This run uses the ASAP7 PDK with modified .lib files. The gates' delay, capacitance and power values were changed, so the results differ from those of the original ASAP7. The other PDK files (.lef, .gds, wire RC) are unchanged.

### config.mk
export PLATFORM = asap7
export DESIGN_NAME = priority_desk_dispatcher
export DESIGN_NICKNAME = d
export VERILOG_FILES = /design/src/rtl/priority_desk_dispatcher.sv
export SDC_FILE = /design/constraint.sdc
export NUM_CORES = 1
export LEC_CHECK = 0
export ABC_CLOCK_PERIOD_IN_PS = 456
export BUFFER_PORTS_ARGS = -buffer_cell BUFx2_ASAP7_75t_R
export CAP_MARGIN = 10
export CORE_MARGIN = 1.2
export CORE_UTILIZATION = 30
export CORNER = TC
export CTS_CLUSTER_SIZE = 28
export DETAILED_ROUTE_END_ITERATION = 12
export GPL_TIMING_DRIVEN = 0
export SYNTH_ARGS = -nofsm -noshare
export SYNTH_HDL_FRONTEND = slang
export SYNTH_SLANG_ARGS = --single-unit
export TC_NLDM_LIB_FILES = /design/modified/asap7sc7p5t_AO_RVT_TT_nldm_211120.lib /design/modified/asap7sc7p5t_INVBUF_RVT_TT_nldm_220122.lib /design/modified/asap7sc7p5t_OA_RVT_TT_nldm_211120.lib /design/modified/asap7sc7p5t_SIMPLE_RVT_TT_nldm_211120.lib /design/modified/asap7sc7p5t_SEQ_RVT_TT_nldm_220123.lib
### constraint.sdc
# times in ps, capacitances in fF
create_clock -name Clk -period 456 [get_ports Clk]
set_input_delay 68.4 -clock Clk [delete_from_list [all_inputs] [get_ports Clk]]
set_output_delay 68.4 -clock Clk [all_outputs]
set_load 3 [all_outputs]
### src/rtl/priority_desk_dispatcher.sv
// Ticket-to-desk dispatcher: priority tickets first with a starvation guard for
// regular tickets, round-robin desk choice, and one call announced every two cycles.
module priority_desk_dispatcher #(
    parameter int NUM_DESKS    = 4,
    parameter int TICKET_W     = 8,
    parameter int STARVE_LIMIT = 3
) (
    input  logic                 Clk,
    input  logic                 Reset_n,
    input  logic [TICKET_W-1:0]  Total_Clients,
    input  logic [TICKET_W-1:0]  Prio_Total,
    input  logic [NUM_DESKS-1:0] Desk_Req,
    output logic [NUM_DESKS-1:0] Desk_Busy,
    output logic [NUM_DESKS-1:0] Desk_Wait,
    output logic                 Call_Valid,
    output logic [2:0]           Call_Desk,
    output logic [TICKET_W-1:0]  Call_Ticket,
    output logic                 Call_Prio,
    output logic                 Done,
    output logic                 Prio_Done
);

    typedef enum logic [1:0] {
        ST_IDLE,
        ST_GRANT,
        ST_ANNOUNCE
    } state_t;

    localparam int                   STARVE_W   = $clog2(STARVE_LIMIT + 2);
    localparam logic [STARVE_W-1:0]  STARVE_MAX = STARVE_W'(STARVE_LIMIT);
    localparam logic [2:0]           LAST_DESK  = 3'(NUM_DESKS - 1);

    state_t                state;
    logic [TICKET_W-1:0]   reg_served;
    logic [TICKET_W-1:0]   prio_served;
    logic [STARVE_W-1:0]   starve_cnt;
    logic [2:0]            rr_ptr;
    logic [NUM_DESKS-1:0]  desk_wait;
    logic [NUM_DESKS-1:0]  desk_busy;

    logic                  reg_avail;
    logic                  prio_avail;
    logic                  reg_resync;
    logic                  prio_resync;
    logic                  work_ready;
    logic                  found;
    logic [2:0]            win_idx;
    logic                  pick_prio;
    logic                  pick_reg;
    logic                  grant_fire;
    logic [TICKET_W-1:0]   reg_next;
    logic [TICKET_W-1:0]   prio_next;

    // A total below its served count means the upstream queue was reset.
    assign reg_resync  = Total_Clients < reg_served;
    assign prio_resync = Prio_Total < prio_served;
    assign reg_avail   = Total_Clients > reg_served;
    assign prio_avail  = Prio_Total > prio_served;
    assign work_ready  = (|desk_wait) && (reg_avail || prio_avail);

    assign reg_next  = reg_served + TICKET_W'(1);
    assign prio_next = prio_served + TICKET_W'(1);

    // Priority wins unless regular tickets have waited through STARVE_LIMIT priority calls.
    assign pick_prio  = prio_avail && !(reg_avail && (starve_cnt == STARVE_MAX));
    assign pick_reg   = !pick_prio && reg_avail;
    assign grant_fire = (state == ST_GRANT) && found && (pick_prio || pick_reg);

    // Round-robin scan: first the desks at or above the pointer, then wrap to the bottom.
    always_comb begin
        // NOTE: combinational blocks use blocking '=' and assign every output a default
        // first, so no path leaves a value unassigned and no latch is inferred.
        found   = 1'b0;
        win_idx = '0;
        for (int d = 0; d < NUM_DESKS; d++) begin
            if (!found && desk_wait[d] && (3'(d) >= rr_ptr)) begin
                found   = 1'b1;
                win_idx = 3'(d);
            end
        end
        for (int d = 0; d < NUM_DESKS; d++) begin
            if (!found && desk_wait[d]) begin
                found   = 1'b1;
                win_idx = 3'(d);
            end
        end
    end

    // Per-desk request latch; the granted desk has its Wait bit set, so its own
    // request pulse can never collide with the grant.
    always_ff @(posedge Clk or negedge Reset_n) begin
        // NOTE: clocked state uses non-blocking '<=' so every register samples
        // pre-edge values regardless of statement order.
        if (!Reset_n) begin
            desk_wait <= '0;
            desk_busy <= '0;
        end else begin
            for (int d = 0; d < NUM_DESKS; d++) begin
                if (grant_fire && (win_idx == 3'(d))) begin
                    desk_wait[d] <= 1'b0;
                    desk_busy[d] <= 1'b1;
                end else if (Desk_Req[d] && !desk_wait[d]) begin
                    desk_wait[d] <= 1'b1;
                    desk_busy[d] <= 1'b0;
                end
            end
        end
    end

    assign Desk_Wait = desk_wait;
    assign Desk_Busy = desk_busy;

    // Dispatch FSM with served counters, starvation counter and registered call bus.
    always_ff @(posedge Clk or negedge Reset_n) begin
        // NOTE: every register here, including the call bus, is cleared by the async
        // reset so an interrupted announce cannot leave a strobe or stale call behind.
        if (!Reset_n) begin
            state       <= ST_IDLE;
            reg_served  <= '0;
            prio_served <= '0;
            starve_cnt  <= '0;
            rr_ptr      <= '0;
            Call_Valid  <= 1'b0;
            Call_Desk   <= '0;
            Call_Ticket <= '0;
            Call_Prio   <= 1'b0;
            Done        <= 1'b0;
            Prio_Done   <= 1'b0;
        end else begin
            Call_Valid <= 1'b0;
            Done       <= 1'b0;
            Prio_Done  <= 1'b0;

            if (reg_resync) begin
                reg_served <= '0;
            end else if (grant_fire && pick_reg) begin
                reg_served <= reg_next;
            end

            if (prio_resync) begin
                prio_served <= '0;
            end else if (grant_fire && pick_prio) begin
                prio_served <= prio_next;
            end

            case (state)
                ST_IDLE: begin
                    if (work_ready) begin
                        state <= ST_GRANT;
                    end
                end

                ST_GRANT: begin
                    if (grant_fire) begin
                        Call_Desk   <= win_idx;
                        Call_Ticket <= pick_prio ? prio_next : reg_next;
                        Call_Prio   <= pick_prio;
                        Call_Valid  <= 1'b1;
                        Done        <= pick_reg;
                        Prio_Done   <= pick_prio;
                        rr_ptr      <= (win_idx == LAST_DESK) ? 3'd0 : win_idx + 3'd1;
                        if (pick_prio && reg_avail) begin
                            starve_cnt <= starve_cnt + STARVE_W'(1);
                        end else begin
                            starve_cnt <= '0;
                        end
                        state <= ST_ANNOUNCE;
                    end else begin
                        state <= ST_IDLE;
                    end
                end

                // Chaining straight back to GRANT keeps one call per two cycles.
                ST_ANNOUNCE: begin
                    state <= work_ready ? ST_GRANT : ST_IDLE;
                end

                default: begin
                    state <= ST_IDLE;
                end
            endcase
        end
    end

endmodule

### asap7_excerpts/config.mk
# Some lines of asap7/config.mk
# The design's config.mk overrides what is set with ?=.
export DONT_USE_CELLS          = *x1p*_ASAP7* *xp*_ASAP7*
export DONT_USE_CELLS          += SDF* ICG*
export IO_PLACER_H             ?= M4
export IO_PLACER_V             ?= M5
export MIN_ROUTING_LAYER       ?= M2
export MIN_CLK_ROUTING_LAYER   ?= M4
export MAX_ROUTING_LAYER       ?= M7
### asap7_excerpts/tech.lef
# Some lines of asap7/lef/asap7_tech_1x_201209.lef
LAYER M2
  TYPE ROUTING ;
  DIRECTION HORIZONTAL ;
  WIDTH 0.018 ;
  PITCH 0.045 0.036 ;
END M2
LAYER M3
  TYPE ROUTING ;
  DIRECTION VERTICAL ;
  PITCH 0.036 ;
  WIDTH 0.018 ;
END M3
LAYER M4
  TYPE ROUTING ;
  DIRECTION HORIZONTAL ;
  PITCH 0.048 ;
  WIDTH 0.024 ;
END M4
LAYER M5
  TYPE ROUTING ;
  DIRECTION VERTICAL ;
  PITCH 0.048 ;
  WIDTH 0.024 ;
END M5
LAYER M6
  TYPE ROUTING ;
  DIRECTION HORIZONTAL ;
  PITCH 0.064 ;
  WIDTH 0.032 ;
END M6
LAYER M7
  TYPE ROUTING ;
  DIRECTION VERTICAL ;
  PITCH 0.064 ;
  WIDTH 0.032 ;
  TYPE ROUTING ;
  DIRECTION VERTICAL ;
END M7
# Some lines of asap7/lef/asap7sc7p5t_28_R_1x_220121a.lef
SITE asap7sc7p5t
  CLASS CORE ;
  SIZE 0.054 BY 0.270 ;
END asap7sc7p5t
### asap7_excerpts/setRC.tcl
# Some lines of asap7/setRC.tcl
# kohm/um and fF/um, for estimates until the routed wires are extracted.
set_layer_rc -layer M2 -resistance 4.62311E-02 -capacitance 1.84542E-01
set_layer_rc -layer M3 -resistance 3.63251E-02 -capacitance 1.53955E-01
set_layer_rc -layer M4 -resistance 2.03083E-02 -capacitance 1.89434E-01
set_layer_rc -layer M5 -resistance 1.93005E-02 -capacitance 1.71593E-01
set_layer_rc -layer M6 -resistance 1.18619E-02 -capacitance 1.76146E-01
set_layer_rc -layer M7 -resistance 1.25311E-02 -capacitance 1.47030E-01
set_wire_rc -signal -resistance 3.23151E-02 -capacitance 1.73323E-01
set_wire_rc -clock -resistance 5.13971E-02 -capacitance 1.44549E-01
### asap7_excerpts/modified/cells.lib
/* modified .lib: these are not the original PDK's values */
/* An excerpt, not the whole library; the values are the modified ones that the flow read. It holds,
   for a selection of cell families, the type with the most instances after synthesis of run 1. Some
   cells of the worst setup path after synthesis of run 1 are included. Some of that path's arcs
   have their delay table, with only the index points near the path's slews and loads. Of an arc's
   conditions, only those that set its delay on the path are kept. The other tables are samples, cut
   to their first index points. All files have the units and conditions of the first. Everything
   else is left out. */
/* /design/modified/asap7sc7p5t_AO_RVT_TT_nldm_211120.lib (modified) */
library (asap7sc7p5t_AO_RVT_TT_nldm_211120) {
  delay_model : table_lookup;
  capacitive_load_unit (1,ff);
  leakage_power_unit : "1pW";
  time_unit : "1ps";
  voltage_unit : "1V";
  nom_voltage : 0.7;
  lu_table_template (delay_template_7x7_x1) {
    variable_1 : input_net_transition;
    variable_2 : total_output_net_capacitance;
  }
  cell (AO21x1_ASAP7_75t_R) {
    area : 0.08748;
    leakage_power () {
      value : 337.306;
    }
    pin (Y) {
      direction : output;
      function : "(A1 * A2) + (B)";
    }
    pin (A1) {
      direction : input;
      capacitance : 0.544905;
      rise_capacitance : 0.544905;
      fall_capacitance : 0.536529;
    }
    pin (A2) {
      direction : input;
      capacitance : 0.55862;
      rise_capacitance : 0.55862;
      fall_capacitance : 0.558218;
    }
    pin (B) {
      direction : input;
      capacitance : 0.559322;
      rise_capacitance : 0.55322;
      fall_capacitance : 0.559322;
    }
  }
  cell (AO221x1_ASAP7_75t_R) {
    area : 0.1458;
    pin (Y) {
      direction : output;
      function : "(A1 * A2) + (B1 * B2) + (C)";
      timing () {
        related_pin : "C";
        timing_sense : positive_unate;
        timing_type : combinational;
        when : "(A1 * !A2 * !B1 * !B2)";
        cell_rise (delay_template_7x7_x1) {
          index_1 ("10, 20");
          index_2 ("0.72, 1.44");
          values ( \
            "18.7576, 21.8725", \
            "21.9845, 25.0836" \
          );
        }
      }
    }
    pin (A1) {
      direction : input;
      capacitance : 0.462472;
      rise_capacitance : 0.455623;
      fall_capacitance : 0.462472;
    }
    pin (A2) {
      direction : input;
      capacitance : 0.428854;
      rise_capacitance : 0.426684;
      fall_capacitance : 0.428854;
    }
    pin (B1) {
      direction : input;
      capacitance : 0.507479;
      rise_capacitance : 0.507292;
      fall_capacitance : 0.507479;
    }
    pin (B2) {
      direction : input;
      capacitance : 0.475255;
      rise_capacitance : 0.475255;
      fall_capacitance : 0.469817;
    }
    pin (C) {
      direction : input;
      capacitance : 0.472025;
      rise_capacitance : 0.465747;
      fall_capacitance : 0.472025;
    }
  }
}
/* /design/modified/asap7sc7p5t_INVBUF_RVT_TT_nldm_220122.lib (modified) */
library (asap7sc7p5t_INVBUF_RVT_TT_nldm_211120) {
  lu_table_template (delay_template_7x7_x1) {
    variable_1 : input_net_transition;
    variable_2 : total_output_net_capacitance;
  }
  power_lut_template (power_template_7x7_x1) {
    variable_1 : input_transition_time;
    variable_2 : total_output_net_capacitance;
  }
  cell (BUFx2_ASAP7_75t_R) {
    area : 0.0729;
    leakage_power () {
      value : 357.436;
    }
    pin (Y) {
      direction : output;
      function : "A";
    }
    pin (A) {
      direction : input;
      capacitance : 0.577021;
      rise_capacitance : 0.577021;
      fall_capacitance : 0.576968;
    }
  }
  cell (BUFx3_ASAP7_75t_R) {
    area : 0.08748;
    pin (Y) {
      direction : output;
      function : "A";
      timing () {
        related_pin : "A";
        timing_sense : positive_unate;
        timing_type : combinational;
        cell_fall (delay_template_7x7_x1) {
          index_1 ("10, 20");
          index_2 ("2.88, 5.76, 11.52");
          values ( \
            "31.6723, 37.4583, 47.7341", \
            "37.3241, 43.0781, 53.0932" \
          );
        }
      }
    }
    pin (A) {
      direction : input;
      capacitance : 0.679957;
      rise_capacitance : 0.679957;
      fall_capacitance : 0.679931;
    }
  }
  cell (INVx1_ASAP7_75t_R) {
    area : 0.04374;
    leakage_power () {
      value : 127.897;
    }
    pin (Y) {
      direction : output;
      function : "!A";
      timing () {
        related_pin : "A";
        timing_sense : negative_unate;
        timing_type : combinational;
        cell_rise (delay_template_7x7_x1) {
          index_1 ("5, 10");
          index_2 ("0.72, 1.44");
          values ( \
            "10.4989, 14.9587", \
            "13.223, 17.6562" \
          );
        }
      }
      internal_power () {
        related_pin : "A";
        rise_power (power_template_7x7_x1) {
          index_1 ("5, 10, 20");
          index_2 ("0.72, 1.44, 2.88");
          values ( \
            "0.147107, 0.150956, 0.153556", \
            "0.140647, 0.144278, 0.14539", \
            "0.138382, 0.140677, 0.14524" \
          );
        }
      }
    }
    pin (A) {
      direction : input;
      capacitance : 0.619928;
      rise_capacitance : 0.619928;
      fall_capacitance : 0.619647;
    }
  }
}
/* /design/modified/asap7sc7p5t_OA_RVT_TT_nldm_211120.lib (modified) */
library (asap7sc7p5t_OA_RVT_TT_nldm_211120) {
  lu_table_template (delay_template_7x7_x1) {
    variable_1 : input_net_transition;
    variable_2 : total_output_net_capacitance;
  }
  cell (OA21x2_ASAP7_75t_R) {
    area : 0.10206;
    leakage_power () {
      value : 245.394;
    }
    pin (Y) {
      direction : output;
      function : "(A1 * B) + (A2 * B)";
      timing () {
        related_pin : "A1";
        timing_sense : positive_unate;
        timing_type : combinational;
        cell_rise (delay_template_7x7_x1) {
          index_1 ("5, 10, 20");
          index_2 ("1.44, 2.88");
          values ( \
            "22.7177, 26.6897", \
            "24.3557, 28.3251", \
            "27.921, 31.8301" \
          );
        }
      }
    }
    pin (A1) {
      direction : input;
      capacitance : 0.54359;
      rise_capacitance : 0.536202;
      fall_capacitance : 0.54359;
    }
    pin (A2) {
      direction : input;
      capacitance : 0.573193;
      rise_capacitance : 0.572246;
      fall_capacitance : 0.573193;
    }
    pin (B) {
      direction : input;
      capacitance : 0.561201;
      rise_capacitance : 0.561201;
      fall_capacitance : 0.553809;
    }
  }
}
/* /design/modified/asap7sc7p5t_SIMPLE_RVT_TT_nldm_211120.lib (modified) */
library (asap7sc7p5t_SIMPLE_RVT_TT_nldm_211120) {
  lu_table_template (delay_template_7x7_x1) {
    variable_1 : input_net_transition;
    variable_2 : total_output_net_capacitance;
  }
  power_lut_template (power_template_7x7_x1) {
    variable_1 : input_transition_time;
    variable_2 : total_output_net_capacitance;
  }
  cell (AND2x2_ASAP7_75t_R) {
    area : 0.08748;
    leakage_power () {
      value : 408.916;
    }
    pin (Y) {
      direction : output;
      function : "(A * B)";
    }
    pin (A) {
      direction : input;
      capacitance : 0.555825;
      rise_capacitance : 0.555825;
      fall_capacitance : 0.540618;
    }
    pin (B) {
      direction : input;
      capacitance : 0.60527;
      rise_capacitance : 0.604929;
      fall_capacitance : 0.60527;
    }
  }
  cell (AND5x1_ASAP7_75t_R) {
    area : 0.11664;
    pin (Y) {
      direction : output;
      function : "(A * B * C * D * E)";
      timing () {
        related_pin : "D";
        timing_sense : positive_unate;
        timing_type : combinational;
        cell_rise (delay_template_7x7_x1) {
          index_1 ("10, 20, 40");
          index_2 ("5.76, 11.52");
          values ( \
            "61.2407, 84.7712", \
            "63.0427, 86.5839", \
            "66.12, 89.6583" \
          );
        }
      }
    }
    pin (A) {
      direction : input;
      capacitance : 0.592772;
      rise_capacitance : 0.590574;
      fall_capacitance : 0.592772;
    }
    pin (B) {
      direction : input;
      capacitance : 0.537811;
      rise_capacitance : 0.537811;
      fall_capacitance : 0.525527;
    }
    pin (C) {
      direction : input;
      capacitance : 0.536744;
      rise_capacitance : 0.536744;
      fall_capacitance : 0.523119;
    }
    pin (D) {
      direction : input;
      capacitance : 0.538399;
      rise_capacitance : 0.538399;
      fall_capacitance : 0.523557;
    }
    pin (E) {
      direction : input;
      capacitance : 0.580778;
      rise_capacitance : 0.580778;
      fall_capacitance : 0.564782;
    }
  }
  cell (MAJx2_ASAP7_75t_R) {
    area : 0.13122;
    leakage_power () {
      value : 483.737;
    }
    pin (Y) {
      direction : output;
      function : "(A * B) + (A * C) + (B * C)";
      timing () {
        related_pin : "A";
        timing_sense : positive_unate;
        timing_type : combinational;
        cell_rise (delay_template_7x7_x1) {
          index_1 ("5, 10, 20");
          index_2 ("1.44, 2.88");
          values ( \
            "25.5136, 30.0409", \
            "27.2504, 31.7687", \
            "31.0587, 35.5593" \
          );
        }
      }
    }
    pin (A) {
      direction : input;
      capacitance : 0.525904;
      rise_capacitance : 0.525584;
      fall_capacitance : 0.525904;
    }
    pin (B) {
      direction : input;
      capacitance : 0.992385;
      rise_capacitance : 0.984518;
      fall_capacitance : 0.992385;
    }
    pin (C) {
      direction : input;
      capacitance : 0.843929;
      rise_capacitance : 0.843929;
      fall_capacitance : 0.843197;
    }
  }
  cell (NAND2x1_ASAP7_75t_R) {
    area : 0.08748;
    leakage_power () {
      value : 164.224;
    }
    pin (Y) {
      direction : output;
      function : "(!A) + (!B)";
      timing () {
        related_pin : "B";
        timing_sense : negative_unate;
        timing_type : combinational;
        cell_rise (delay_template_7x7_x1) {
          index_1 ("10, 20, 40");
          index_2 ("1.44, 2.88");
          values ( \
            "15.6706, 22.6603", \
            "19.9681, 26.9553", \
            "26.7896, 35.5646" \
          );
        }
      }
    }
    pin (A) {
      direction : input;
      capacitance : 0.851557;
      rise_capacitance : 0.851557;
      fall_capacitance : 0.820415;
    }
    pin (B) {
      direction : input;
      capacitance : 0.851685;
      rise_capacitance : 0.850405;
      fall_capacitance : 0.851685;
    }
  }
  cell (NOR2x1_ASAP7_75t_R) {
    area : 0.08748;
    leakage_power () {
      value : 202.695;
    }
    pin (Y) {
      direction : output;
      function : "(!A * !B)";
      timing () {
        related_pin : "A";
        timing_sense : negative_unate;
        timing_type : combinational;
        cell_rise (delay_template_7x7_x1) {
          index_1 ("5, 10");
          index_2 ("0.72, 1.44, 2.88");
          values ( \
            "9.02126, 11.7484, 17.1208", \
            "10.4828, 13.2314, 18.6318" \
          );
        }
      }
    }
    pin (A) {
      direction : input;
      capacitance : 1.16158;
      rise_capacitance : 1.11794;
      fall_capacitance : 1.16158;
    }
    pin (B) {
      direction : input;
      capacitance : 1.17993;
      rise_capacitance : 1.17993;
      fall_capacitance : 1.17706;
    }
  }
  cell (OR2x2_ASAP7_75t_R) {
    area : 0.08748;
    leakage_power () {
      value : 210.26;
    }
    pin (Y) {
      direction : output;
      function : "(A) + (B)";
    }
    pin (A) {
      direction : input;
      capacitance : 0.516851;
      rise_capacitance : 0.505367;
      fall_capacitance : 0.516851;
    }
    pin (B) {
      direction : input;
      capacitance : 0.531179;
      rise_capacitance : 0.531179;
      fall_capacitance : 0.52995;
    }
  }
  cell (OR5x1_ASAP7_75t_R) {
    area : 0.11664;
    pin (Y) {
      direction : output;
      function : "(A) + (B) + (C) + (D) + (E)";
      timing () {
        related_pin : "A";
        timing_sense : positive_unate;
        timing_type : combinational;
        cell_fall (delay_template_7x7_x1) {
          index_1 ("5, 10, 20, 40");
          index_2 ("1.44, 2.88, 5.76");
          values ( \
            "55.413, 65.1604, 81.0537", \
            "56.4567, 66.1981, 82.1061", \
            "59.2406, 68.9687, 84.8744", \
            "66.2465, 75.9425, 92.0766" \
          );
        }
      }
    }
    pin (A) {
      direction : input;
      capacitance : 0.526994;
      rise_capacitance : 0.526994;
      fall_capacitance : 0.525603;
    }
    pin (B) {
      direction : input;
      capacitance : 0.47906;
      rise_capacitance : 0.467319;
      fall_capacitance : 0.47906;
    }
    pin (C) {
      direction : input;
      capacitance : 0.477366;
      rise_capacitance : 0.465288;
      fall_capacitance : 0.477366;
    }
    pin (D) {
      direction : input;
      capacitance : 0.478009;
      rise_capacitance : 0.466182;
      fall_capacitance : 0.478009;
    }
    pin (E) {
      direction : input;
      capacitance : 0.516063;
      rise_capacitance : 0.503379;
      fall_capacitance : 0.516063;
    }
  }
  cell (TIEHIx1_ASAP7_75t_R) {
    area : 0.04374;
    leakage_power () {
      value : 1.45554;
    }
    pin (H) {
      direction : output;
      function : "1";
    }
  }
  cell (XNOR2x2_ASAP7_75t_R) {
    area : 0.16038;
    leakage_power () {
      value : 659.938;
    }
    pin (Y) {
      direction : output;
      function : "(A * B) + (!A * !B)";
      timing () {
        related_pin : "A";
        timing_sense : negative_unate;
        timing_type : combinational;
        when : "!B";
        cell_fall (delay_template_7x7_x1) {
          index_1 ("80, 160");
          index_2 ("1.44, 2.88, 5.76");
          values ( \
            "65.6373, 70.3982, 78.2144", \
            "77.6981, 82.4728, 90.2497" \
          );
        }
      }
      internal_power () {
        related_pin : "B";
        when : "!A";
        rise_power (power_template_7x7_x1) {
          index_1 ("5, 10, 20");
          index_2 ("1.44, 2.88");
          values ( \
            "0.592526, 0.60201", \
            "0.587736, 0.596826", \
            "0.580681, 0.589772" \
          );
        }
      }
    }
    pin (A) {
      direction : input;
      capacitance : 1.06992;
      rise_capacitance : 1.06523;
      fall_capacitance : 1.06992;
    }
    pin (B) {
      direction : input;
      capacitance : 1.03438;
      rise_capacitance : 1.03438;
      fall_capacitance : 0.919347;
    }
  }
}
/* /design/modified/asap7sc7p5t_SEQ_RVT_TT_nldm_220123.lib (modified) */
library (asap7sc7p5t_SEQ_RVT_TT_nldm_220123) {
  lu_table_template (delay_template_7x7) {
    variable_1 : input_net_transition;
    variable_2 : total_output_net_capacitance;
  }
  power_lut_template (passive_power_template_7x1) {
    variable_1 : input_transition_time;
  }
  cell (DFFASRHQNx1_ASAP7_75t_R) {
    area : 0.37908;
    leakage_power () {
      value : 657.905;
    }
    pin (QN) {
      direction : output;
      function : "IQN";
      timing () {
        related_pin : "CLK";
        timing_sense : non_unate;
        timing_type : rising_edge;
        cell_rise (delay_template_7x7) {
          index_1 ("5, 10");
          index_2 ("1.44, 2.88, 5.76, 11.52");
          values ( \
            "89.2267, 102.703, 124.992, 163.351", \
            "91.949, 105.434, 127.725, 166.085" \
          );
        }
      }
    }
    pin (CLK) {
      direction : input;
      capacitance : 0.384206;
      rise_capacitance : 0.384206;
      fall_capacitance : 0.38271;
      internal_power () {
        when : "(!D * !RESETN * !SETN * !QN)";
        rise_power (passive_power_template_7x1) {
          index_1 ("5, 10");
          values ( \
            "0.272354, 0.26939" \
          );
        }
      }
    }
    pin (D) {
      direction : input;
      capacitance : 0.466194;
      rise_capacitance : 0.466194;
      fall_capacitance : 0.463767;
    }
    pin (RESETN) {
      direction : input;
      capacitance : 0.614026;
      rise_capacitance : 0.614026;
      fall_capacitance : 0.611979;
    }
    pin (SETN) {
      direction : input;
      capacitance : 0.895944;
      rise_capacitance : 0.894109;
      fall_capacitance : 0.895944;
    }
    ff (IQN,IQNN) {
      clear : "!SETN";
      clocked_on : "CLK";
      next_state : "!D";
      preset : "!RESETN";
    }
  }
}
The following results are with the modified .lib, not the original.
; The excerpt's cells in the synthesized netlist of run 1
[synth_cells_by_type]
columns = cell, count, area_um2
row1 = INVx1, 46, 2.012
row2 = DFFASRHQNx1, 45, 17.059
row3 = AND2x2, 19, 1.662
row4 = AO21x1, 19, 1.662
row5 = NOR2x1, 14, 1.225
row6 = XNOR2x2, 13, 2.085
row7 = NAND2x1, 11, 0.962
row8 = OR2x2, 11, 0.962
row9 = AO221x1, 10, 1.458
row10 = OA21x2, 10, 1.021
row11 = BUFx2, 8, 0.583
row12 = BUFx3, 6, 0.525
row13 = AND5x1, 2, 0.233
row14 = OR5x1, 2, 0.233
row15 = MAJx2, 1, 0.131
row16 = TIEHIx1, 1, 0.044
row17 = types not in the excerpt (25), 95, 11.795
row18 = total, 313, 43.653

; Worst setup path after synthesis of run 1, arc by arc
; No wires, ideal clock.
[synth_launch]
path_kind = register -> register
launch_clk_at_ps = 0.0
[synth_path_arcs]
columns = cell, pins, edge_in_out, input_transition_ps, load_cap_fF, arc_delay_ps
row1 = DFFASRHQNx1, CLK to QN, rise to rise, 0.0, 4.49, 112.4
row2 = XNOR2x2, A to Y, rise to fall, 83.3, 0.53, 63.1
row3 = OR5x1, A to Y, fall to fall, 13.7, 1.63, 58.8
row4 = AO221x1, C to Y, fall to fall, 30.8, 0.68, 34.0
row5 = BUFx3, A to Y, fall to fall, 11.7, 4.74, 36.3
row6 = AO211x2, A1 to Y, fall to fall, 23.5, 5.50, 34.8
row7 = NAND2x1, B to Y, fall to rise, 23.3, 1.86, 23.2
row8 = BUFx3, A to Y, rise to rise, 29.5, 5.87, 45.7
row9 = AND5x1, D to Y, rise to rise, 33.4, 0.47, 43.5
row10 = AO221x1, C to Y, rise to rise, 16.0, 0.47, 19.6
[synth_capture]
t_arrival_ps = 471.5
t_required_ps = 423.4
slack_ps = -48.1

The following results are with the modified .lib, not the original.
==> metrics.txt, run 1 <==
# TYPE chip_impl_metric gauge
chip_impl_info{name="status",value="finished with violations"} 1
chip_impl_info{name="violated_checks",value="negative setup slack"} 1
chip_impl_metric{name="dpl.hpwl",unit="um"} 662
chip_impl_metric{name="wire_per_inst",unit="um"} 1.71
chip_impl_metric{name="placement.io_buffers",unit=""} 43
chip_impl_metric{name="m3RoutedLength",unit="um"} 438
chip_impl_info{name="clk_root_buffer_cell",value="BUFx4"} 1
chip_impl_metric{name="pin_count_of_the_biggest_net_entering_global_routing",unit=""} 46
chip_impl_metric{name="cts_buffer_depth",unit=""} 2
chip_impl_info{name="synth_comb_area_leader",value="compound AO/OA/AOI/OAI gates"} 1
chip_impl_metric{name="postRouteWirelength",unit="um"} 913
chip_impl_metric{name="grtUsageTotal",unit="%"} 5.50
chip_impl_metric{name="synth_top_area_share",unit="%"} 39.1
chip_impl_metric{name="worst_ir_drop_vdd",unit="uV"} 2360
chip_impl_info{name="startpoint_type",value="flip-flop"} 1
chip_impl_metric{name="report.final.slew_viol_count",unit=""} 0
chip_impl_metric{name="grt_pass1_wl",unit="um"} 1520
chip_impl_metric{name="achievable-frequency",unit="GHz"} 2.09
chip_impl_metric{name="cp_data_required_time",unit="ps"} 524
chip_impl_metric{name="timing.final.crit_period",unit="ps"} 480
chip_impl_info{name="ys_dominant_reg_cell",value="DFFASRHQNx1"} 1
chip_impl_metric{name="coreArea",unit="um2"} 142
chip_impl_metric{name="final.period_utilization",unit="%"} 105
chip_impl_metric{name="synth_cells",unit=""} 313
chip_impl_metric{name="clock_latency",unit="ps"} 91
chip_impl_metric{name="postSynthAreaPerCell",unit="um2"} 0.139
chip_impl_info{name="synth.top_cells.by_area",value="DFFASRHQNx1 (39%), XNOR2x2 (4.8%), INVx1 (4.6%)"} 1
chip_impl_metric{name="drive_gt1_share",unit="%"} 43.5
chip_impl_metric{name="maxCapViolCount",unit=""} 0
chip_impl_metric{name="crit_fanout",unit=""} 8
chip_impl_metric{name="drtPass1Iterations",unit=""} 4
chip_impl_metric{name="detailroute.via_count",unit=""} 3289
chip_impl_metric{name="synth_compound_area_share",unit="%"} 22.5
chip_impl_metric{name="final.setup_skew",unit="ps"} 5.41
chip_impl_metric{name="detailed_place.area",unit="um2"} 51.6
chip_impl_info{name="yosysMostFrequentCell",value="INVx1"} 1
chip_impl_metric{name="die-area",unit="um2"} 209
chip_impl_metric{name="postSynth.asyncResetShare",unit="%"} 100
chip_impl_metric{name="via_density_per_instance",unit=""} 6.16
chip_impl_metric{name="global_route.overflow_total",unit=""} 0
chip_impl_info{name="min_path_type",value="input port to asynchronous set/reset pin"} 1
chip_impl_metric{name="m4_length",unit="um"} 70
chip_impl_info{name="cp_slowest_cell",value="DFFASRHQNx1"} 1
chip_impl_metric{name="numClockSinks",unit=""} 45
chip_impl_info{name="rsz_0062_raised_after_global_routing",value="true"} 1
chip_impl_metric{name="floorplan.initialDensity",unit="%"} 30.7
chip_impl_metric{name="critPathBufInv",unit=""} 2
chip_impl_metric{name="die_width",unit="um"} 14.5
chip_impl_metric{name="design.final.nets",unit=""} 468
chip_impl_metric{name="antenna_cells_inserted",unit=""} 0
chip_impl_metric{name="yosysUniqueCellTypes",unit=""} 41
chip_impl_metric{name="cts.reportedPaths.clkPinSlew",unit="ps"} 36
chip_impl_info{name="routed.top_layer",value="M5"} 1
chip_impl_metric{name="synth-warning-count",unit=""} 1
chip_impl_metric{name="ant_nets",unit=""} 0
chip_impl_metric{name="power.leakage",unit="nW"} 108
chip_impl_metric{name="grt_pass1_vias",unit=""} 3198
chip_impl_metric{name="finish.instance_area",unit="um2"} 56.3
chip_impl_info{name="worst-setup-path-type",value="flip-flop to flip-flop"} 1
chip_impl_metric{name="core.rowCount",unit=""} 44
chip_impl_metric{name="htreeDepth",unit=""} 2
chip_impl_metric{name="gp_congestion",unit=""} 0.535
chip_impl_info{name="tritoncts",value="done"} 1
chip_impl_metric{name="worstMarginPinSlew",unit="ps"} 276
chip_impl_metric{name="cts_made_buffers",unit=""} 5
chip_impl_metric{name="postLayoutSetupSlackWorst",unit="ps"} -23.5
chip_impl_metric{name="ys_seq_area_share",unit="%"} 39.1
chip_impl_metric{name="synth-seq-cells",unit=""} 45
chip_impl_metric{name="report.final.setup_viol",unit=""} 31
chip_impl_metric{name="pre_cts_slack",unit="ps"} -73.5
chip_impl_metric{name="io_pins",unit=""} 45
chip_impl_metric{name="synthSimpleGateAreaFrac",unit="%"} 19.8
chip_impl_info{name="crit_family",value="simple AND/OR/NAND/NOR gates"} 1
chip_impl_metric{name="area.growth.synth_to_final",unit="%"} 29.1
chip_impl_metric{name="drt-m2-wl",unit="um"} 383
chip_impl_metric{name="post_synth_xor_area_fraction",unit="%"} 9.32
chip_impl_info{name="synth.cells.most_frequent",value="INVx1 (46), DFFASRHQNx1 (45), AND2x2 (19), AO21x1 (19), NOR2x1 (14)"} 1
chip_impl_metric{name="dieHeight",unit="um"} 14.5
chip_impl_metric{name="post_synth_instance_area",unit="um2"} 43.7
chip_impl_info{name="crit_path_cell_trace",value="XOR2x2 -> AND5x1 -> OA211x2 -> OA21x2 -> BUFx6f -> AND2x4 -> NAND2x2 -> INVx3 -> AND4x1 -> OR3x2"} 1
chip_impl_metric{name="worstPathArrival",unit="ps"} 548
chip_impl_metric{name="post_synth_fa_ha_maj_area_fraction",unit="%"} 0.301
chip_impl_metric{name="detailedRoute.firstIterationViolations",unit=""} 63
chip_impl_info{name="worst_setup_path_end_kind",value="flip-flop"} 1
chip_impl_metric{name="relSlewSlack",unit="%"} 13.9
chip_impl_metric{name="setup_tns",unit="ps"} -336
chip_impl_metric{name="power_density_over_the_cells",unit="nW/um2"} 11000
chip_impl_metric{name="drc",unit=""} 0
chip_impl_info{name="yosys.area.top_type",value="DFFASRHQNx1"} 1
chip_impl_metric{name="crit_path_max_incr_delay",unit="ps"} 125
chip_impl_metric{name="hold_viol_final",unit=""} 0
-- final cells by class --
cell class	instances	area, um2
timing repair buffer	84	6.95
tap	88	2.57
sequential	45	17.1
buffer	16	1.91
tie	46	2.01
multi-input combinational	200	23.0
fill	738	86.1
inverter	48	2.16
clock buffer	7	0.700
-- path summary, 6_finish.rpt --
| path | startpoint | end | slack, ps | cells past startpoint |
|---|---|---|---|---|
| max | prio_served[7]$_DFFE_PN0P_ | starve_cnt[1]$_DFFE_PN0P_ | -24 | 10 |
| min | Reset_n | Desk_Busy[0]$_DFFE_PN0P_ | 2 | 1 |
| max reg2reg | prio_served[7]$_DFFE_PN0P_ | starve_cnt[1]$_DFFE_PN0P_ | -24 | 10 |
| min reg2reg | Call_Ticket[7]$_DFFE_PN0P_ | Call_Ticket[7]$_DFFE_PN0P_ | 85 | 1 |
| max in group asynchronous | Reset_n | reg_served[4]$_DFFE_PN0P_ | 386 | 1 |
| min in group Clk | Desk_Req[3] | Desk_Busy[3]$_DFFE_PN0P_ | 7 | 3 |
-- per-stage QoR --
step / util [%] / power, W / hold slack, ps / std cells
finish: 39.6 / 0.000620 / 1.69 / 534
CTS: 39.2 / 0.000618 / 3.91 / 530
global placement: 36.2 / 0.000523 / 84.7 / 488
floorplan: - / 0.000462 / 35.0 / 357
global route: 39.6 / 0.000648 / 3.63 / 534
detailed placement: 36.2 / 0.000526 / 86.2 / 488
-- layout by cell type (no fill, tap or decap), types with 8 or more instances in the layout --
| cell type | count |
|---|---|
| BUFx2 | 53 |
| INVx1 | 46 |
| DFFASRHQNx1 | 45 |
| TIEHIx1 | 45 |
| BUFx3 | 33 |
| AO21x1 | 19 |
| AND2x2 | 17 |
| BUFx6f | 15 |
| NOR2x1 | 14 |
| XNOR2x2 | 13 |
| AND4x1 | 12 |
| OR2x2 | 11 |
| OA21x2 | 10 |
| NAND2x1 | 9 |
| OR3x1 | 9 |
| AO221x1 | 9 |
| XOR2x2 | 8 |
| AND3x1 | 8 |
-- state kept, by name, summed over array words and instances, names as in the netlist --
| name | cells |
|---|---|
| Call_Ticket | 8 |
| prio_served | 8 |
| reg_served | 8 |
| Desk_Busy | 4 |
| Desk_Wait | 4 |
| starve_cnt | 3 |
| Call_Desk | 2 |
| rr_ptr | 2 |
| state | 2 |
| Call_Prio | 1 |
| Call_Valid | 1 |
| Done | 1 |
| Prio_Done | 1 |
-- cells by family after synthesis --
| logic type | after synthesis |
|---|---|
| other | 2 |
| and+or+nand+nor | 94 |
| DFF | 45 |
| buffers and inverters | 66 |
| AOI/OAI and AO/OA | 80 |
| adders and majority gates | 1 |
| xor gates and xnor gates | 25 |
-- metal layers --
layer  up-vias  global-route usage (%)
M3         155                    10.8
M1        1278                       -
M5           0                    1.18
M2        1834                    12.9
M6           0                       0
M4          22                    1.84
M7           -                       0
-- timing repair --
item	4_1_cts	5_1_grt
setup buffers	32	4
setup endpoints to repair	43	39
endpoints found under the hold margin	8	0
gates cloned	2	0
pin swaps	20	3
resized for setup	19	4
hold buffers	4	0
-- where the power goes --
part | switching, W | internal [W]
clock | 0.0000329 | 0.0000208
sequential | 0.0000290 | 0.000165
combinational | 0.000193 | 0.000180
total | 0.000254 | 0.000366
Note: power is estimated with default switching activity, not from simulation.
==> run 2: changes to the inputs <==
Settings changed: CORE_UTILIZATION 30 to 53, PLACE_DENSITY set to 0.79.
The following results are with the modified .lib, not the original.
==> run 2 against run 1 <==
Net effect:
- the run still ends with negative setup slack unresolved
- routed wire length fell by 6.2%
- cell count decreased by 5.1%
- core utilization rose by 29 points
- critical path depth grew 1
- sequential power hardly changed
- clock-buffer cell count unchanged
- register-to-register slack worse by 13 ps
- first-iteration DRC count is 33% higher
- highest routed layer unchanged
==> metrics.txt, run 2 (same netlist as run 1, synthesis figures left out) <==
# TYPE chip_impl_metric gauge
chip_impl_metric{name="power.switching",unit="W"} 0.000250
chip_impl_info{name="crit_family",value="simple AND/OR/NAND/NOR gates"} 1
chip_impl_metric{name="floorplan.initialDensity",unit="%"} 54.3
chip_impl_info{name="regToRegStartpoint",value="reg_served[5]$_DFFE_PN0P_"} 1
chip_impl_metric{name="hold_viol_final",unit=""} 0
chip_impl_info{name="largest_registers",value="Call_Ticket (8), prio_served (8), reg_served (8)"} 1
chip_impl_metric{name="final.period_utilization",unit="%"} 108
chip_impl_metric{name="clockPowerShare",unit="%"} 7.7
chip_impl_metric{name="fill_cells",unit=""} 478
chip_impl_metric{name="power.leakage",unit="nW"} 105
chip_impl_metric{name="cts_buffer_depth",unit=""} 2
chip_impl_info{name="worstReg2RegEnd",value="starve_cnt[1]$_DFFE_PN0P_"} 1
chip_impl_info{name="violated_checks",value="negative setup slack"} 1
chip_impl_metric{name="detailed_place.area",unit="um2"} 51.0
chip_impl_metric{name="setup.reg_to_reg.worst_slack",unit="ps"} -36
chip_impl_metric{name="drc",unit=""} 0
chip_impl_metric{name="relSlewSlack",unit="%"} 19.0
chip_impl_info{name="worst_setup_path_end_kind",value="flip-flop"} 1
chip_impl_metric{name="gp_congestion",unit=""} 0.541
chip_impl_metric{name="worstPathArrival",unit="ps"} 560
chip_impl_metric{name="dpl.hpwl",unit="um"} 618
chip_impl_info{name="startpoint_type",value="flip-flop"} 1
chip_impl_metric{name="placement.io_buffers",unit=""} 43
chip_impl_metric{name="ant_nets",unit=""} 0
chip_impl_metric{name="global_route.overflow_total",unit=""} 0
chip_impl_metric{name="drtPass1Iterations",unit=""} 4
chip_impl_info{name="min_path_type",value="input port to asynchronous set/reset pin"} 1
chip_impl_metric{name="antenna_cells_inserted",unit=""} 0
chip_impl_info{name="crit_path_cell_trace",value="BUFx6f -> AND2x2 -> OR5x1 -> AO221x2 -> AOI21x1 -> OAI21x1 -> INVx3 -> NAND2x2 -> INVx3 -> AND4x1 -> OR3x2"} 1
chip_impl_metric{name="p_comb_share",unit="%"} 60.5
chip_impl_metric{name="grtUsageTotal",unit="%"} 7.97
chip_impl_metric{name="power_frac_seq",unit="%"} 31.7
chip_impl_metric{name="core.rowCount",unit=""} 33
chip_impl_metric{name="area.growth.synth_to_final",unit="%"} 26.2
chip_impl_metric{name="postLayoutSetupSlackWorst",unit="ps"} -36.3
chip_impl_metric{name="clock_latency",unit="ps"} 89
chip_impl_metric{name="die_width",unit="um"} 11.5
chip_impl_metric{name="power_density_over_the_cells",unit="nW/um2"} 10900
chip_impl_info{name="rsz_0062_raised_after_global_routing",value="true"} 1
chip_impl_metric{name="critical_path_depth",unit=""} 11
chip_impl_metric{name="dieHeight",unit="um"} 11.5
chip_impl_metric{name="worstMarginPinSlew",unit="ps"} 259
chip_impl_info{name="cp_slowest_cell",value="DFFASRHQNx1"} 1
chip_impl_metric{name="coreArea",unit="um2"} 80.4
chip_impl_metric{name="crit_fanout",unit=""} 4
chip_impl_info{name="tritoncts",value="done"} 1
chip_impl_metric{name="numClockSinks",unit=""} 45
chip_impl_metric{name="detailroute.via_count",unit=""} 3279
chip_impl_metric{name="via_density_per_instance",unit=""} 6.47
chip_impl_metric{name="worst_ir_drop_vdd",unit="uV"} 2970
chip_impl_metric{name="cp_data_required_time",unit="ps"} 524
chip_impl_metric{name="cts_made_buffers",unit=""} 5
chip_impl_info{name="cpMostUsedCell",value="INVx3"} 1
chip_impl_metric{name="report.final.slew_viol_count",unit=""} 0
chip_impl_metric{name="crit_path_max_incr_delay",unit="ps"} 113
chip_impl_metric{name="cts.reportedPaths.clkPinSlew",unit="ps"} 56
chip_impl_metric{name="wire_per_inst",unit="um"} 1.69
chip_impl_metric{name="pin_count_of_the_biggest_net_entering_global_routing",unit=""} 46
chip_impl_metric{name="multiInputGateArea",unit="um2"} 22.9
chip_impl_metric{name="final.setup_skew",unit="ps"} 9.46
chip_impl_metric{name="critPathBufInv",unit=""} 3
chip_impl_metric{name="rr_worst_depth",unit=""} 11
chip_impl_metric{name="postRouteWirelength",unit="um"} 856
chip_impl_metric{name="finish.instance_area",unit="um2"} 55.1
chip_impl_metric{name="drive_gt1_share",unit="%"} 42.6
chip_impl_metric{name="maxCapViolCount",unit=""} 0
chip_impl_metric{name="timing.final.crit_period",unit="ps"} 492
chip_impl_metric{name="power.switching_fraction",unit="%"} 41.4
chip_impl_metric{name="p_int",unit="W"} 0.000354
chip_impl_metric{name="footprint_of_the_flip_flops_and_latches",unit="um2"} 17.1
chip_impl_metric{name="grt_pass1_vias",unit=""} 3083
chip_impl_metric{name="htreeDepth",unit=""} 2
chip_impl_metric{name="grt_pass1_wl",unit="um"} 1410
chip_impl_metric{name="io_pins",unit=""} 45
chip_impl_info{name="layout_commonest_cell",value="BUFx2"} 1
chip_impl_metric{name="report.final.setup_viol",unit=""} 38
chip_impl_info{name="worst-setup-path-type",value="flip-flop to flip-flop"} 1
chip_impl_info{name="clk_root_buffer_cell",value="BUFx2"} 1
chip_impl_info{name="status",value="finished with violations"} 1
chip_impl_metric{name="design.final.nets",unit=""} 463
chip_impl_metric{name="fin_total_pwr",unit="W"} 0.000603
chip_impl_metric{name="achievable-frequency",unit="GHz"} 2.03
chip_impl_metric{name="detailedRoute.firstIterationViolations",unit=""} 84
chip_impl_info{name="most-common-layout-cells",value="BUFx2 (59), INVx1 (46), DFFASRHQNx1 (45), TIEHIx1 (45), BUFx3 (26)"} 1
chip_impl_metric{name="die-area",unit="um2"} 132
## run 2: worst max path at each step
stage / end / slack, ps / from
global placement: starve_cnt[1]$_DFFE_PN0P_ / -66 / reg_served[4]$_DFFE_PN0P_
CTS: starve_cnt[1]$_DFFE_PN0P_ / -37 / reg_served[7]$_DFFE_PN0P_
global route: starve_cnt[1]$_DFFE_PN0P_ / -52 / reg_served[5]$_DFFE_PN0P_
floorplan: starve_cnt[1]$_DFFE_PN0P_ / -38 / reg_served[4]$_DFFE_PN0P_
detailed placement: Call_Desk[1]$_DFFE_PN0P_ / -71 / reg_served[4]$_DFFE_PN0P_
finish: starve_cnt[1]$_DFFE_PN0P_ / -36 / reg_served[5]$_DFFE_PN0P_
## run 2: repair_timing
| item | in CTS | in global routing |
|---|---|---|
| endpoints found under the setup margin | 44 | 40 |
| hold buffers | 4 | 1 |
| hold endpoints to repair | 8 | 1 |
| pin swaps | 14 | 14 |
| gates cloned | 2 | 0 |
| resized for setup | 15 | 9 |
| setup buffers | 26 | 3 |
## run 2: cell type report
class | instances | share of cell area, %
Tap cell | 66 | 3.49
Sequential cell | 45 | 31.0
Multi-Input combinational cell | 200 | 41.6
Inverter | 48 | 3.92
Clock buffer | 7 | 1.01
Timing Repair Buffer | 79 | 11.9
Tie cell | 46 | 3.65
Buffer | 16 | 3.47
## run 2: power groups by stage
stage               logic [W]  clock network (W)  registers (W)
floorplan            0.000270                  0       0.000192
global placement     0.000324                  0       0.000195
detailed placement   0.000328                  0       0.000196
CTS                  0.000353          0.0000463       0.000192
global route         0.000383          0.0000503       0.000194
finish               0.000365          0.0000465       0.000192
## run 2: layer usage
layer  GRT usage, %  up-vias  wire length [um]
M1                -     1269                 -
M2             17.8     1784               310
M3             16.7      197               442
M4             1.94       29                75
M5             2.22        0                27
M6                0        0                 0
M7                0        -                 0
## run 2: through the flow
stage / setup TNS (ps) / hold WS [ps] / instances / setup slack (ps) / utilization (%)
after floorplan: -596 / 35.0 / 357 / -38.5 / -
after global placement: -1573 / 86.6 / 466 / -65.9 / 63.4
after detailed placement: -1701 / 85.0 / 466 / -71.0 / 63.4
after CTS: -712 / 3.74 / 503 / -36.7 / 67.7
after global routing: -1249 / 7.08 / 507 / -52.0 / 68.6
final: -767 / 5.83 / 507 / -36.3 / 68.6
